## config.mk

```make
export PLATFORM = asap7
export DESIGN_NAME = stopwatch_bcd
export DESIGN_NICKNAME = d
export VERILOG_FILES = /design/src/rtl/stopwatch_pkg.sv /design/src/rtl/bcd_digit_counter.sv /design/src/rtl/stopwatch_bcd.sv
export SDC_FILE = /design/constraint.sdc
export NUM_CORES = 1
export LEC_CHECK = 0
export BUFFER_PORTS_ARGS = -buffer_cell BUFx4_ASAP7_75t_R
export CORE_UTILIZATION = 40
export CORNER = BC
export DETAILED_ROUTE_END_ITERATION = 8
export GPL_TIMING_DRIVEN = 1
export SKIP_CTS_REPAIR_TIMING = 1
export SLEW_MARGIN = 5
export SYNTH_ARGS = -nofsm -noshare
export SYNTH_HDL_FRONTEND = slang
export SYNTH_SLANG_ARGS = --single-unit
```

## constraint.sdc

```tcl
# times in ps, capacitances in fF
create_clock -name clk_50MHz -period 435 [get_ports clk_50MHz]
set_input_delay 0 -clock clk_50MHz [delete_from_list [all_inputs] [get_ports clk_50MHz]]
set_output_delay 0 -clock clk_50MHz [all_outputs]
set_load 0.5 [all_outputs]
```

## src/rtl/stopwatch_pkg.sv

```systemverilog
// Shared types and constants for the BCD stopwatch.
// FSM state encoding, BCD digit type and wrap limits.
package stopwatch_pkg;

    typedef enum logic [1:0] {
        IDLE  = 2'd0,
        RUN   = 2'd1,
        PAUSE = 2'd2
    } state_e;

    typedef logic [3:0] bcd_t;

    localparam int CS_MAX  = 99;
    localparam int SEC_MAX = 59;

    function automatic bcd_t bcd_tens(int v);
        return bcd_t'(v / 10);
    endfunction

    function automatic bcd_t bcd_ones(int v);
        return bcd_t'(v % 10);
    endfunction

endpackage

```

## src/rtl/bcd_digit_counter.sv

```systemverilog
// Two-digit BCD counter modulo MAX+1 with terminal count.
// With sat high an increment at terminal count holds instead of wrapping.
module bcd_digit_counter
    import stopwatch_pkg::*;
#(
    parameter int MAX = 99
) (
    input  logic clk,
    input  logic rst,
    input  logic inc,
    input  logic clr,
    input  logic sat,
    output bcd_t tens,
    output bcd_t ones,
    output logic tc
);

    localparam bcd_t MAX_T = bcd_tens(MAX);
    localparam bcd_t MAX_O = bcd_ones(MAX);

    bcd_t tens_q, tens_d;
    bcd_t ones_q, ones_d;

    assign tc   = (tens_q == MAX_T) && (ones_q == MAX_O);
    assign tens = tens_q;
    assign ones = ones_q;

    always_comb begin
        tens_d = tens_q;
        ones_d = ones_q;
        if (clr) begin
            tens_d = '0;
            ones_d = '0;
        end else if (inc) begin
            if (tc) begin
                if (!sat) begin
                    tens_d = '0;
                    ones_d = '0;
                end
            end else if (ones_q == 4'd9) begin
                ones_d = '0;
                tens_d = tens_q + 4'd1;
            end else begin
                ones_d = ones_q + 4'd1;
            end
        end
    end

    always_ff @(posedge clk or posedge rst) begin
        if (rst) begin
            tens_q <= '0;
            ones_q <= '0;
        end else begin
            tens_q <= tens_d;
            ones_q <= ones_d;
        end
    end

endmodule

```

## src/rtl/stopwatch_bcd.sv

```systemverilog
// BCD stopwatch MM:SS.cc counted from a synchronised 100 Hz tick.
// Optional lap freeze enabled by defining STOPWATCH_LAP_EN.
module stopwatch_bcd
    import stopwatch_pkg::*;
#(
    parameter int SYNC_STAGES = 2,
    parameter int MIN_LIMIT   = 59
) (
    input  logic       clk_50MHz,
    input  logic       reset,
    input  logic       clk_100Hz,
    input  logic       start_stop,
    input  logic       clear,
    input  logic       lap,
    output logic [3:0] cs_tens,
    output logic [3:0] cs_ones,
    output logic [3:0] sec_tens,
    output logic [3:0] sec_ones,
    output logic [3:0] min_tens,
    output logic [3:0] min_ones,
    output logic       running,
    output logic       lap_active,
    output logic       overflow
);

    logic [SYNC_STAGES-1:0] sync_q, sync_d;
    logic                   hist_q, hist_d;
    logic                   tick;

    state_e state_q, state_d;
    logic   overflow_q, overflow_d;

    logic   run_tick, sat_all, saturate;
    logic   cs_tc, sec_tc, min_tc;
    bcd_t   cs_t, cs_o, sec_t, sec_o, min_t, min_o;
    logic [23:0] live;
    logic [23:0] shown;

    always_comb begin
        sync_d = {sync_q[SYNC_STAGES-2:0], clk_100Hz};
        hist_d = sync_q[SYNC_STAGES-1];
    end

    assign tick = sync_q[SYNC_STAGES-1] & ~hist_q;

    assign run_tick = tick & (state_q == RUN) & ~clear;
    assign sat_all  = cs_tc & sec_tc & min_tc;
    assign saturate = run_tick & sat_all;

    always_comb begin
        state_d    = state_q;
        overflow_d = overflow_q;
        if (clear) begin
            state_d    = IDLE;
            overflow_d = 1'b0;
        end else if (saturate) begin
            state_d    = PAUSE;
            overflow_d = 1'b1;
        end else if (start_stop && !overflow_q) begin
            unique case (state_q)
                IDLE:    state_d = RUN;
                RUN:     state_d = PAUSE;
                PAUSE:   state_d = RUN;
                default: state_d = IDLE;
            endcase
        end
    end

    always_ff @(posedge clk_50MHz or posedge reset) begin
        if (reset) begin
            sync_q     <= '0;
            hist_q     <= 1'b0;
            state_q    <= IDLE;
            overflow_q <= 1'b0;
        end else begin
            sync_q     <= sync_d;
            hist_q     <= hist_d;
            state_q    <= state_d;
            overflow_q <= overflow_d;
        end
    end

    // Every stage sees sat_all so the whole count freezes together.
    bcd_digit_counter #(.MAX(CS_MAX)) u_cs (
        .clk  (clk_50MHz),
        .rst  (reset),
        .inc  (run_tick),
        .clr  (clear),
        .sat  (sat_all),
        .tens (cs_t),
        .ones (cs_o),
        .tc   (cs_tc)
    );

    bcd_digit_counter #(.MAX(SEC_MAX)) u_sec (
        .clk  (clk_50MHz),
        .rst  (reset),
        .inc  (run_tick & cs_tc),
        .clr  (clear),
        .sat  (sat_all),
        .tens (sec_t),
        .ones (sec_o),
        .tc   (sec_tc)
    );

    bcd_digit_counter #(.MAX(MIN_LIMIT)) u_min (
        .clk  (clk_50MHz),
        .rst  (reset),
        .inc  (run_tick & cs_tc & sec_tc),
        .clr  (clear),
        .sat  (sat_all),
        .tens (min_t),
        .ones (min_o),
        .tc   (min_tc)
    );

    assign live = {min_t, min_o, sec_t, sec_o, cs_t, cs_o};

`ifdef STOPWATCH_LAP_EN
    logic        lap_active_q, lap_active_d;
    logic [23:0] lap_val_q, lap_val_d;

    always_comb begin
        lap_active_d = lap_active_q;
        lap_val_d    = lap_val_q;
        if (clear) begin
            lap_active_d = 1'b0;
        end else if (lap) begin
            if (state_q == RUN) begin
                lap_active_d = ~lap_active_q;
                if (!lap_active_q) begin
                    lap_val_d = live;
                end
            end else begin
                lap_active_d = 1'b0;
            end
        end
    end

    always_ff @(posedge clk_50MHz or posedge reset) begin
        if (reset) begin
            lap_active_q <= 1'b0;
            lap_val_q    <= '0;
        end else begin
            lap_active_q <= lap_active_d;
            lap_val_q    <= lap_val_d;
        end
    end

    assign shown      = lap_active_q ? lap_val_q : live;
    assign lap_active = lap_active_q;
`else
    logic lap_unused;

    assign lap_unused = lap;
    assign shown      = live;
    assign lap_active = 1'b0;
`endif

    assign {min_tens, min_ones, sec_tens, sec_ones, cs_tens, cs_ones} = shown;

    assign running  = (state_q == RUN);
    assign overflow = overflow_q;

endmodule

```

==> results of run 1 <==
-- cells in the mapped netlist (2+ instances only) --
cell	count	area (µm²)
OR3x4	3	0.394
OR2x2	4	0.350
AND4x1	11	1.12
OA211x2	2	0.233
AND4x2	3	0.350
AND5x1	4	0.467
AND3x1	6	0.525
BUFx2	3	0.219
AOI21x1	2	0.233
OAI22x1	2	0.292
DFFASRHQNx1	30	11.4
OR3x1	11	0.962
OR4x2	3	0.350
AO21x1	16	1.40
NAND2x1	9	0.787
AND2x2	9	0.787
OR3x2	2	0.204
NOR2x1	12	1.05
OA21x2	6	0.612
OAI21x1	5	0.583
OR5x1	3	0.350
OA31x2	2	0.437
INVx2	6	0.350
INVx1	26	1.14
AND5x2	2	0.583
OR4x1	8	0.816
AO31x2	3	0.700
-- power groups by stage --
stage	clock, mW	sequential (mW)	combinational [mW]
2_1_floorplan	0	0.0786	0.0298
3_3_place_gp	0	0.0795	0.0400
3_5_place_dp	0	0.0795	0.0401
4_1_cts	0.0820	0.0774	0.0401
5_1_grt	0.0853	0.0779	0.0437
6_report	0.0808	0.0774	0.0414
-- state kept, by name, summed over array words and instances (netlist names) --
register and cells:
u_sec.tens 4, u_sec.ones 4, overflow 1, hist_q 1
u_min.ones 4, u_min.tens 4, state_q 2, u_cs.tens 4
sync_q 2, u_cs.ones 4
-- final cells by class --
type                       count  area [µm²]  area share (%)
tie                           31        1.36            3.85
timing repair buffer          37        3.57            10.1
multi-input combinational    135        14.7            41.7
inverter                      34        1.65            4.68
clock buffer                   8       0.846            2.40
tap                           60        1.75            4.97
sequential                    30        11.4            32.3
-- worst max-delay path by stage --
stage,start,end,slack (ps)
6_report,u_cs.ones[2]$_DFFE_PP0P_,u_sec.ones[1]$_DFFE_PP0P_,202
5_1_grt,u_cs.ones[0]$_DFFE_PP0P_,u_cs.ones[1]$_DFFE_PP0P_,195
4_1_cts,u_cs.ones[0]$_DFFE_PP0P_,u_cs.ones[1]$_DFFE_PP0P_,202
3_5_place_dp,u_cs.ones[2]$_DFFE_PP0P_,u_sec.tens[3]$_DFFE_PP0P_,206
3_3_place_gp,u_cs.ones[2]$_DFFE_PP0P_,u_sec.ones[1]$_DFFE_PP0P_,205
2_1_floorplan,u_cs.ones[2]$_DFFE_PP0P_,u_sec.ones[1]$_DFFE_PP0P_,218
-- kinds of logic (layout without fill, tap and decap cells) --
kind of cell	Yosys count	in the layout	share of synthesized area, %
XOR/XNOR	2	2	1.18
other	2	31	0.309
flip-flops	30	30	40.1
buffers and inverters	40	79	7.77
AO/OA/AOI/OAI	41	41	17.4
AND/OR/NAND/NOR	92	92	33.2
-- metal layers --
| layer | vias to the layer above | GRT usage [%] |
|---|---|---|
| M7 | - | 0 |
| M6 | 0 | 0 |
| M5 | 0 | 2.23 |
| M4 | 23 | 2.22 |
| M3 | 127 | 12.0 |
| M2 | 1235 | 15.2 |
| M1 | 835 | - |
-- worst max-delay path: stages (launching register included) --
cell	delay, ps
DFFASRHQNx1	63
INVx4	8
OR4x1	35
OR4x2	43
OA31x2	30
NAND2x1	17
OA211x2	22
-- through the flow --
step                setup slack [ps]  total power, mW  std cells  util, %  area, µm²
floorplan                        218            0.108        236        -       29.6
global placement                 205            0.119        320     49.9       33.9
detailed placement               206            0.120        320     49.9       33.9
CTS                              202            0.200        328     51.2       34.7
global route                     195            0.207        335     51.9       35.2
finish                           202            0.200        335     51.9       35.2
==> run summary, run 1 <==
Outcome: finished clean
Relative slew slack: 40.5%
CTS Sinks: 30
Critical Path Fanout Max: 8
Avg WL per Cell: 1.72 µm
Tightest Pin Transition: 190 ps
Peak VDD IR: 1620 µV
Post-synthesis sequential area ratio: 40.1%
Final Skew: 4.31 ps
Core area: 67.8 µm²
Power per cell area: 5670 mW/mm²
I/O pins: 33
Critical path arrival: 258 ps
Detailed placement HPWL: 414 µm
Die Y: 10.4 µm
Syn_area_per_cell: 0.137 µm²
Starting density of the core: 41.8%
CTS Buf Count: 5
Reg2reg setup slack: 202 ps
Netlist cell types: 41
DIE AREA: 108 µm²
Cell chosen for the clock root: BUFx2
Overall Global Routing Usage: 6.44%
DR DRC count: 0
Die X: 10.4 µm
FF-to-FF End: u_sec.ones[1]$_DFFE_PP0P_
Clock buffer depth: 2
Via/cell ratio: 6.63
Fin Hold WS: 8.62 ps
Drt initial violations: 40
Filler Cells Inserted: 365
RSZ-0062 raised after global routing: false
Most frequent cells in the layout: DFFASRHQNx1 (30), TIEHIx1 (30), BUFx4 (30), INVx1 (26), AO21x1 (16)
Post-Synthesis Cell Area: 28.3 µm²
YS warnings: 1
M2 Routed Length: 239 µm
Sw Pwr: 65.7 µW
Via count: 2,220
Gate Count Post-Synth: 207
Antenna-violating nets left: 0
Vias in the first global route: 1,970
Setup CP Type: reg2reg
Final GP Congestion: 0.538
Htree depth: 2
Switching Fraction: 32.9%
Source of the worst hold timing path: start_stop
Detailed Route WL: 575 µm
CTS tree: done
I/O Buffers: 30
Largest net degree at the start of global routing: 31
# diodes: 0
Top FF cell, synth: DFFASRHQNx1
Critical Path Source Type: flip-flop
Final Hold Fails: 0
Clock-pin transition on the worst setup and hold timing paths: 21 ps
Max Cap Violations: 0
Logic pwr share: 20.7%
Reg2reg start: u_cs.ones[2]$_DFFE_PP0P_
M3 WL post-DR: 268 µm
Rows: 30
Cell-internal power: 134 µW
Highest metal used: M5
Clock power share: 40.5%
Setup TNS: 0 ps
Skew-Pair Late Insertion Delay: 38 ps
Setup crit end kind: flip-flop
Global-route wire length before repair: 914 µm
Synthesis-to-layout area growth: 24.3%
Reg2reg path depth: 6
Reg power frac: 38.8%
Critical Path RT: 460 ps
Type of the worst min-delay path: in2reg
1st-pass router iterations: 2
Final period utilization: 53.6%
Hold path cells: 5
Max Fclk: 4290 MHz
WHS Endpoint: state_q[0]$_DFFE_PP0P_
# setup viols final: 0
Leakage power: 18.0 nW
Slew Limit Fails: 0
Remaining global-route overflow: 0
Nets: 280
Yosys reg bits: 30
Asr flop ratio synth: 100%
Fraction of layout cells with a size suffix above 1: 34.2%
Tmin final: 233 ps
M4 routed WL: 47 µm
Note: power is estimated with default switching activity, not from simulation.
==> run 2, diff against run 1 <==
==> constraint.sdc (replaced) <==
# times in ps, capacitances in fF
create_clock -name clk_50MHz -period 210 [get_ports clk_50MHz]
set_input_delay 0 -clock clk_50MHz [delete_from_list [all_inputs] [get_ports clk_50MHz]]
set_output_delay 0 -clock clk_50MHz [all_outputs]
set_load 0.5 [all_outputs]
==> run 2 against run 1 <==
The run now ends with negative setup slack unresolved. Via count rose by 7.5%. Non-clock buffer count is 44 higher. Critical path depth unchanged. Fmax is 10% higher. First-iteration DRC count is 23% higher.
==> run summary, run 2 (same netlist as run 1, synthesis figures left out) <==
Outcome: finished with violations
Failing checks: negative setup slack
Finished Cell Area: 39.1 µm² (+11%)
Detailed Route WL: 610 µm (+6.1%)
Filler Cells Inserted: 401 (+9.9%)
Fin Hold WS: 2.90 ps (-5.72 ps)
Setup ws final: -1.80 ps (-204 ps)
# diodes: 0 (unchanged)
DR DRC count: 0 (unchanged)
Placed Area: 36.9 µm² (+9.0%)
Clock-pin transition on the worst setup and hold timing paths: 22 ps (about the same)
CTS Buf Count: 5 (unchanged)
Detailed placement HPWL: 458 µm (+11%)
Setup crit end kind: flip-flop
Drt initial violations: 49 (+23%)
Most frequent cells in the layout: BUFx3 (43), DFFASRHQNx1 (30), TIEHIx1 (30), BUFx4 (30), INVx1 (26)
Avg WL per Cell: 1.61 µm (-6.2%)
Nets: 324 (+16%)
Largest net degree at the start of global routing: 24 (-23%)
CTS tree: done
Tightest Pin Transition: 81.5 ps (-109 ps)
Rows: 30 (unchanged)
Vias in the first global route: 2,173 (+10%)
1st-pass router iterations: 2 (unchanged)
Setup CP Type: reg2reg
Starting density of the core: 41.8% (unchanged)
Power per cell area: 11,200 mW/mm² (+98%)
CTS Sinks: 30 (unchanged)
Type of the worst min-delay path: in2reg
Tmin final: 212 ps (-21.4 ps)
Fraction of layout cells with a size suffix above 1: 43.3% (+9.1 points)
Relative slew slack: 74.5% (+34 points)
Htree depth: 2 (unchanged)
Synthesis-to-layout area growth: 38.1%
Skew-Pair Late Insertion Delay: 38 ps (about the same)
Cell chosen for the clock root: BUFx2
Via/cell ratio: 6.30 (-5.0%)
RSZ-0062 raised after global routing: true
Via count: 2,387 (+7.5%)
Max Cap Violations: 0 (unchanged)
Die X: 10.4 µm (unchanged)
Critical Path Source Type: flip-flop
Core area: 67.8 µm² (unchanged)
Remaining global-route overflow: 0 (unchanged)
Critical path arrival: 237 ps (-21 ps)
Clock buffer depth: 2 (unchanged)
Final GP Congestion: 0.536 (-0.37%)
I/O pins: 33 (unchanged)
I/O Buffers: 30 (unchanged)
Critical Path Fanout Max: 5 (-3)
Final Skew: 3.67 ps (-0.640 ps)
Final Hold Fails: 0 (unchanged)
Overall Global Routing Usage: 6.96% (+0.52 points)
# setup viols final: 6 (+6)
DIE AREA: 108 µm² (unchanged)
Max Fclk: 4720 MHz (+10%)
Die Y: 10.4 µm (unchanged)
Final period utilization: 101% (+47 points)
Peak VDD IR: 3620 µV (+120%)
Leakage power: 23.1 nW (+28%)
Most common cell after layout, fill and taps aside: BUFx3
Antenna-violating nets left: 0 (unchanged)
Slew Limit Fails: 0 (unchanged)
Critical Path RT: 235 ps (-225 ps)
Global-route wire length before repair: 993 µm (+8.6%)
run 2: cell types whose count changed in the layout (fill, tap and decap cells not counted), sizes merged:
| cell | previous run | this run |
|---|---|---|
| BUF | 45 | 88 |
| INV | 34 | 35 |
run 2: area by class of cell:
type / count / area, µm² / share of cell area (%)
repair buffers: 81 / 7.48 / 19.1
inverters: 34 / 1.65 / 4.21
well taps: 60 / 1.75 / 4.47
clock inverters: 1 / 0.0875 / 0.224
tie cells: 31 / 1.36 / 3.46
clock buffers: 7 / 0.773 / 1.97
flip-flops and latches: 30 / 11.4 / 29.1
multi-input cells: 135 / 14.7 / 37.5
run 2: worst paths after layout:
path | start | endpoint | slack, ps | cells after the start
worst max-delay path | u_cs.ones[1]$_DFFE_PP0P_ | u_sec.tens[3]$_DFFE_PP0P_ | -2 | 6
min in group asynchronous | reset | state_q[1]$_DFFE_PP0P_ | 6 | 4
worst min register to register | sync_q[0]$_DFF_PP0_ | sync_q[1]$_DFF_PP0_ | 31 | 1
worst max register to register | u_cs.ones[1]$_DFFE_PP0P_ | u_sec.tens[3]$_DFFE_PP0P_ | -2 | 6
worst min-delay path | clear | state_q[0]$_DFFE_PP0P_ | 3 | 3
max in group asynchronous | reset | u_cs.ones[0]$_DFFE_PP0P_ | 144 | 5
run 2: critical path, cell delays in order, from the launching register on:
cell and delay [ps]:
DFFASRHQNx1 58, INVx3 8, OR4x1 29, OR4x2 40, OA31x2 22, AOI21x1 16
AO221x1 25
run 2: where the power goes:
group / switching (mW) / internal [mW] / total [mW] / leakage [nW]
Combinational: 0.0565 / 0.0599 / 0.116 / 19.3
Clock: 0.0803 / 0.0883 / 0.169 / 0.663
Sequential: 0.00858 / 0.145 / 0.154 / 3.12
run 2: metal layers:
metal  wire [µm]  up-vias  part of all wire (%)  track usage, %
M3           301      127                    49            13.9
M7             0        -                     0               0
M5            21        0                   3.4            2.23
M6             0        0                     0               0
M4            45       25                   7.4            1.96
M2           242     1313                    40            15.9
M1             -      922                     -               -
run 2: per-stage QoR:
stage	TNS, ps	power (mW)	cells	utilization [%]	worst slack, ps
after global routing	-30.6	0.455	379	57.7	-5.39
after CTS	-24.6	0.435	362	55.7	-5.62
after global placement	-6.17	0.269	354	54.4	-3.12
final	-3.78	0.439	379	57.7	-1.80
after floorplan	-5.41	0.224	236	-	-2.17
after detailed placement	-4.44	0.268	354	54.4	-2.58
==> run 3, diff against run 2 <==
--- a/config.mk
+++ b/config.mk
@@ -5,6 +5,7 @@
 export SDC_FILE = /design/constraint.sdc
 export NUM_CORES = 1
 export LEC_CHECK = 0
+export ABC_AREA = 1
 export BUFFER_PORTS_ARGS = -buffer_cell BUFx4_ASAP7_75t_R
 export CORE_UTILIZATION = 40
 export CORNER = BC
==> run 3 against run 2 <==
The run now ends clean. Design area rose by 11%. Clock skew is 0.23 ps lower. Critical path depth increased by 3. Largest cell class unchanged. Global-route usage is 0.99 points lower. Critical path type unchanged. Die area is 15% higher. Synthesized area up 19%. Clock-buffer cell count is 1 higher.
==> run summary, run 3 <==
Outcome: finished clean
Buf/Inv on CP: 1 (unchanged)
Avg WL per Cell: 1.41 µm (-12%)
Critical Path Fanout Max: 9 (+4)
Top post-synthesis cells by area: DFFASRHQNx1 (34%), NAND2x1 (13%), NOR2x1 (9.8%)
Register area: 11.4 µm² (unchanged)
Overall Global Routing Usage: 5.97% (-0.99 points)
Die X: 11.2 µm (+7.4%)
Remaining global-route overflow: 0 (unchanged)
Final Skew: 3.44 ps (-0.227 ps)
Tmin final: 205 ps (-6.71 ps)
Cell chosen for the clock root: BUFx2
I/O pins: 33 (unchanged)
Post-synthesis sequential area ratio: 33.7% (-6.5 points)
Drt initial violations: 32 (-35%)
Core area: 81.3 µm² (+20%)
Most common cell after layout, fill and taps aside: NAND2x1
DR DRC count: 0 (unchanged)
Largest net degree at the start of global routing: 31 (+29%)
Detailed placement HPWL: 449 µm (-2.0%)
Leakage power: 24.6 nW (+6.4%)
Critical path, cell by cell: INVx5, NAND2x2, NOR2x1, NAND2x1, NOR2x2, NAND3x2, NAND2x2, NAND2x1, OAI21x1
Starting density of the core: 41.5% (-0.28 points)
CTS Sinks: 30 (unchanged)
# diodes: 0 (unchanged)
Type of the worst min-delay path: in2async
CP top delay family: simple AND/OR/NAND/NOR gates
Critical-path top delay cell: DFFASRHQNx1
Slew Limit Fails: 0 (unchanged)
Nets: 354 (+9.3%)
Fraction of layout cells with a size suffix above 1: 37.5% (-5.7 points)
Critical Path Source Type: flip-flop
Syn_area_per_cell: 0.132 µm² (-3.3%)
Htree depth: 2 (unchanged)
Critical Path RT: 243 ps (+9 ps)
1st-pass router iterations: 2 (unchanged)
Asr flop ratio synth: 100% (unchanged)
CTS tree: done
Placed cell count: 398 (+12%)
Final Non-Filler Cells: 415 (+9.5%)
Most frequent cell after synthesis: NAND2x1
Filler Cells Inserted: 475 (+18%)
Final period utilization: 97.7% (-3.2 points)
Global-route wire length before repair: 964 µm (-2.9%)
Most common library cells after synthesis: NAND2x1 (52), NOR2x1 (38), DFFASRHQNx1 (30), OAI21x1 (25), INVx1 (17)
Gate Count Post-Synth: 255 (+23%)
Post-synth top area cell: DFFASRHQNx1
Synthesis-to-layout area growth: 28.4%
Tightest Pin Transition: 71.6 ps (-9.96 ps)
Setup crit end kind: flip-flop
Via count: 2,283 (-4.4%)
RSZ-0062 raised after global routing: true
Die Y: 11.2 µm (+7.4%)
Setup CP Type: reg2reg
Yosys reg bits: 30 (unchanged)
Detailed Route WL: 586 µm (-3.9%)
# setup viols final: 0 (-6)
Clock-pin transition on the worst setup and hold timing paths: 23 ps (about the same)
I/O Buffers: 30 (unchanged)
Antenna-violating nets left: 0 (unchanged)
Post-Synthesis Cell Area: 33.8 µm² (+19%)
Final Core Density: 53.3% (-4.4 points)
Critical path arrival: 238 ps (+2 ps)
DIE AREA: 125 µm² (+15%)
Netlist cell types: 27 (-34%)
Post-synth top area share: 33.7% (-6.5 points)
Power per cell area: 14,300 mW/mm² (+27%)
Most frequent cells in the layout: NAND2x1 (52), NOR2x1 (38), DFFASRHQNx1 (30), TIEHIx1 (30), BUFx4 (30)
CP max stage delay: 62 ps (+4 ps)
Max Cap Violations: 0 (unchanged)
Multi-input gate area: 19.8 µm² (+35%)
Max Fclk: 4880 MHz (+3.3%)
Final GP Congestion: 0.499 (-6.8%)
CTS Buf Count: 5 (unchanged)
YS warnings: 1 (unchanged)
Rows: 33 (+10%)
Final Hold Fails: 0 (unchanged)
Via/cell ratio: 5.50 (-13%)
Clock buffer depth: 2 (unchanged)
Top FF cell, synth: DFFASRHQNx1
Relative slew slack: 77.6% (+3.1 points)
Vias in the first global route: 2,150 (-1.1%)
Peak VDD IR: 4130 µV (+14%)
Skew-Pair Late Insertion Delay: 38 ps (about the same)
[run 3: changes by cell type after synthesis, moves of 5 or more]
cell,before,now
INVx1,26,17
AO21x1,16,4
NOR2x2,0,8
NAND3x1,1,9
NOR2x1,12,38
NAND2x1,9,52
AND4x1,11,0
OR4x1,8,1
OAI21x1,5,25
XOR2x2,0,5
OR3x1,11,0
NAND2x2,1,8
[run 3: per-layer routing]
metal  up-vias  GRT usage, %  routed length, µm
M2        1258          13.8                254
M3          73          11.4                279
M4          19          2.34                 33
M7           -             0                  0
M5           0          1.65                 18
M6           0             0                  0
M1         933             -                  -
[run 3: worst min-delay path: stages]
cell   delay [ps]
BUFx2          10
BUFx4          17
INVx1           5
BUFx3          33
[run 3: final timing paths]
path,start,to,slack (ps),cells after the start
max,u_cs.ones[0]$_DFFE_PP0P_,u_sec.ones[3]$_DFFE_PP0P_,5,9
min,reset,u_sec.ones[1]$_DFFE_PP0P_,1,4
max reg2reg,u_cs.ones[0]$_DFFE_PP0P_,u_sec.ones[3]$_DFFE_PP0P_,5,9
min reg2reg,sync_q[0]$_DFF_PP0_,sync_q[1]$_DFF_PP0_,32,1
max in group asynchronous,reset,u_min.tens[2]$_DFFE_PP0P_,190,4
min in group clk_50MHz,clear,u_cs.ones[2]$_DFFE_PP0P_,4,4
[run 3: where the power goes]
part	switching (mW)	internal [mW]
Clock	0.0785	0.0913
Sequential	0.0216	0.168
Combinational	0.134	0.125
Total	0.234	0.384
[run 3: area by class of cell]
cell class,count,share of cell area [%]
Clock buffer,8,1.95
Inverter,38,5.25
Multi-Input combinational cell,182,45.8
Sequential cell,30,26.2
Tap cell,66,4.44
Tie cell,31,3.13
Timing Repair Buffer,60,13.2
[run 3: through the flow]
step                hold WS, ps  setup slack [ps]  power (mW)  setup TNS [ps]  instance area (µm²)
finish                     1.33              4.91       0.619               0                 43.3
CTS                       -36.7              2.34       0.610               0                 42.5
global placement           6.29              6.75       0.443               0                 41.6
global route               1.02             -1.52       0.641           -5.08                 43.3
floorplan                 -9.97              5.51       0.371               0                 35.0
detailed placement         6.40              5.30       0.443               0                 41.6
[run 3: cell families after synthesis]
| group | Yosys count | share of synthesized area, % |
|---|---|---|
| AO/OA/AOI/OAI | 41 | 13.6 |
| XOR/XNOR | 8 | 3.80 |
| buffers and inverters | 42 | 7.69 |
| flip-flops | 30 | 33.7 |
| other | 2 | 0.259 |
| AND/OR/NAND/NOR | 132 | 41.0 |
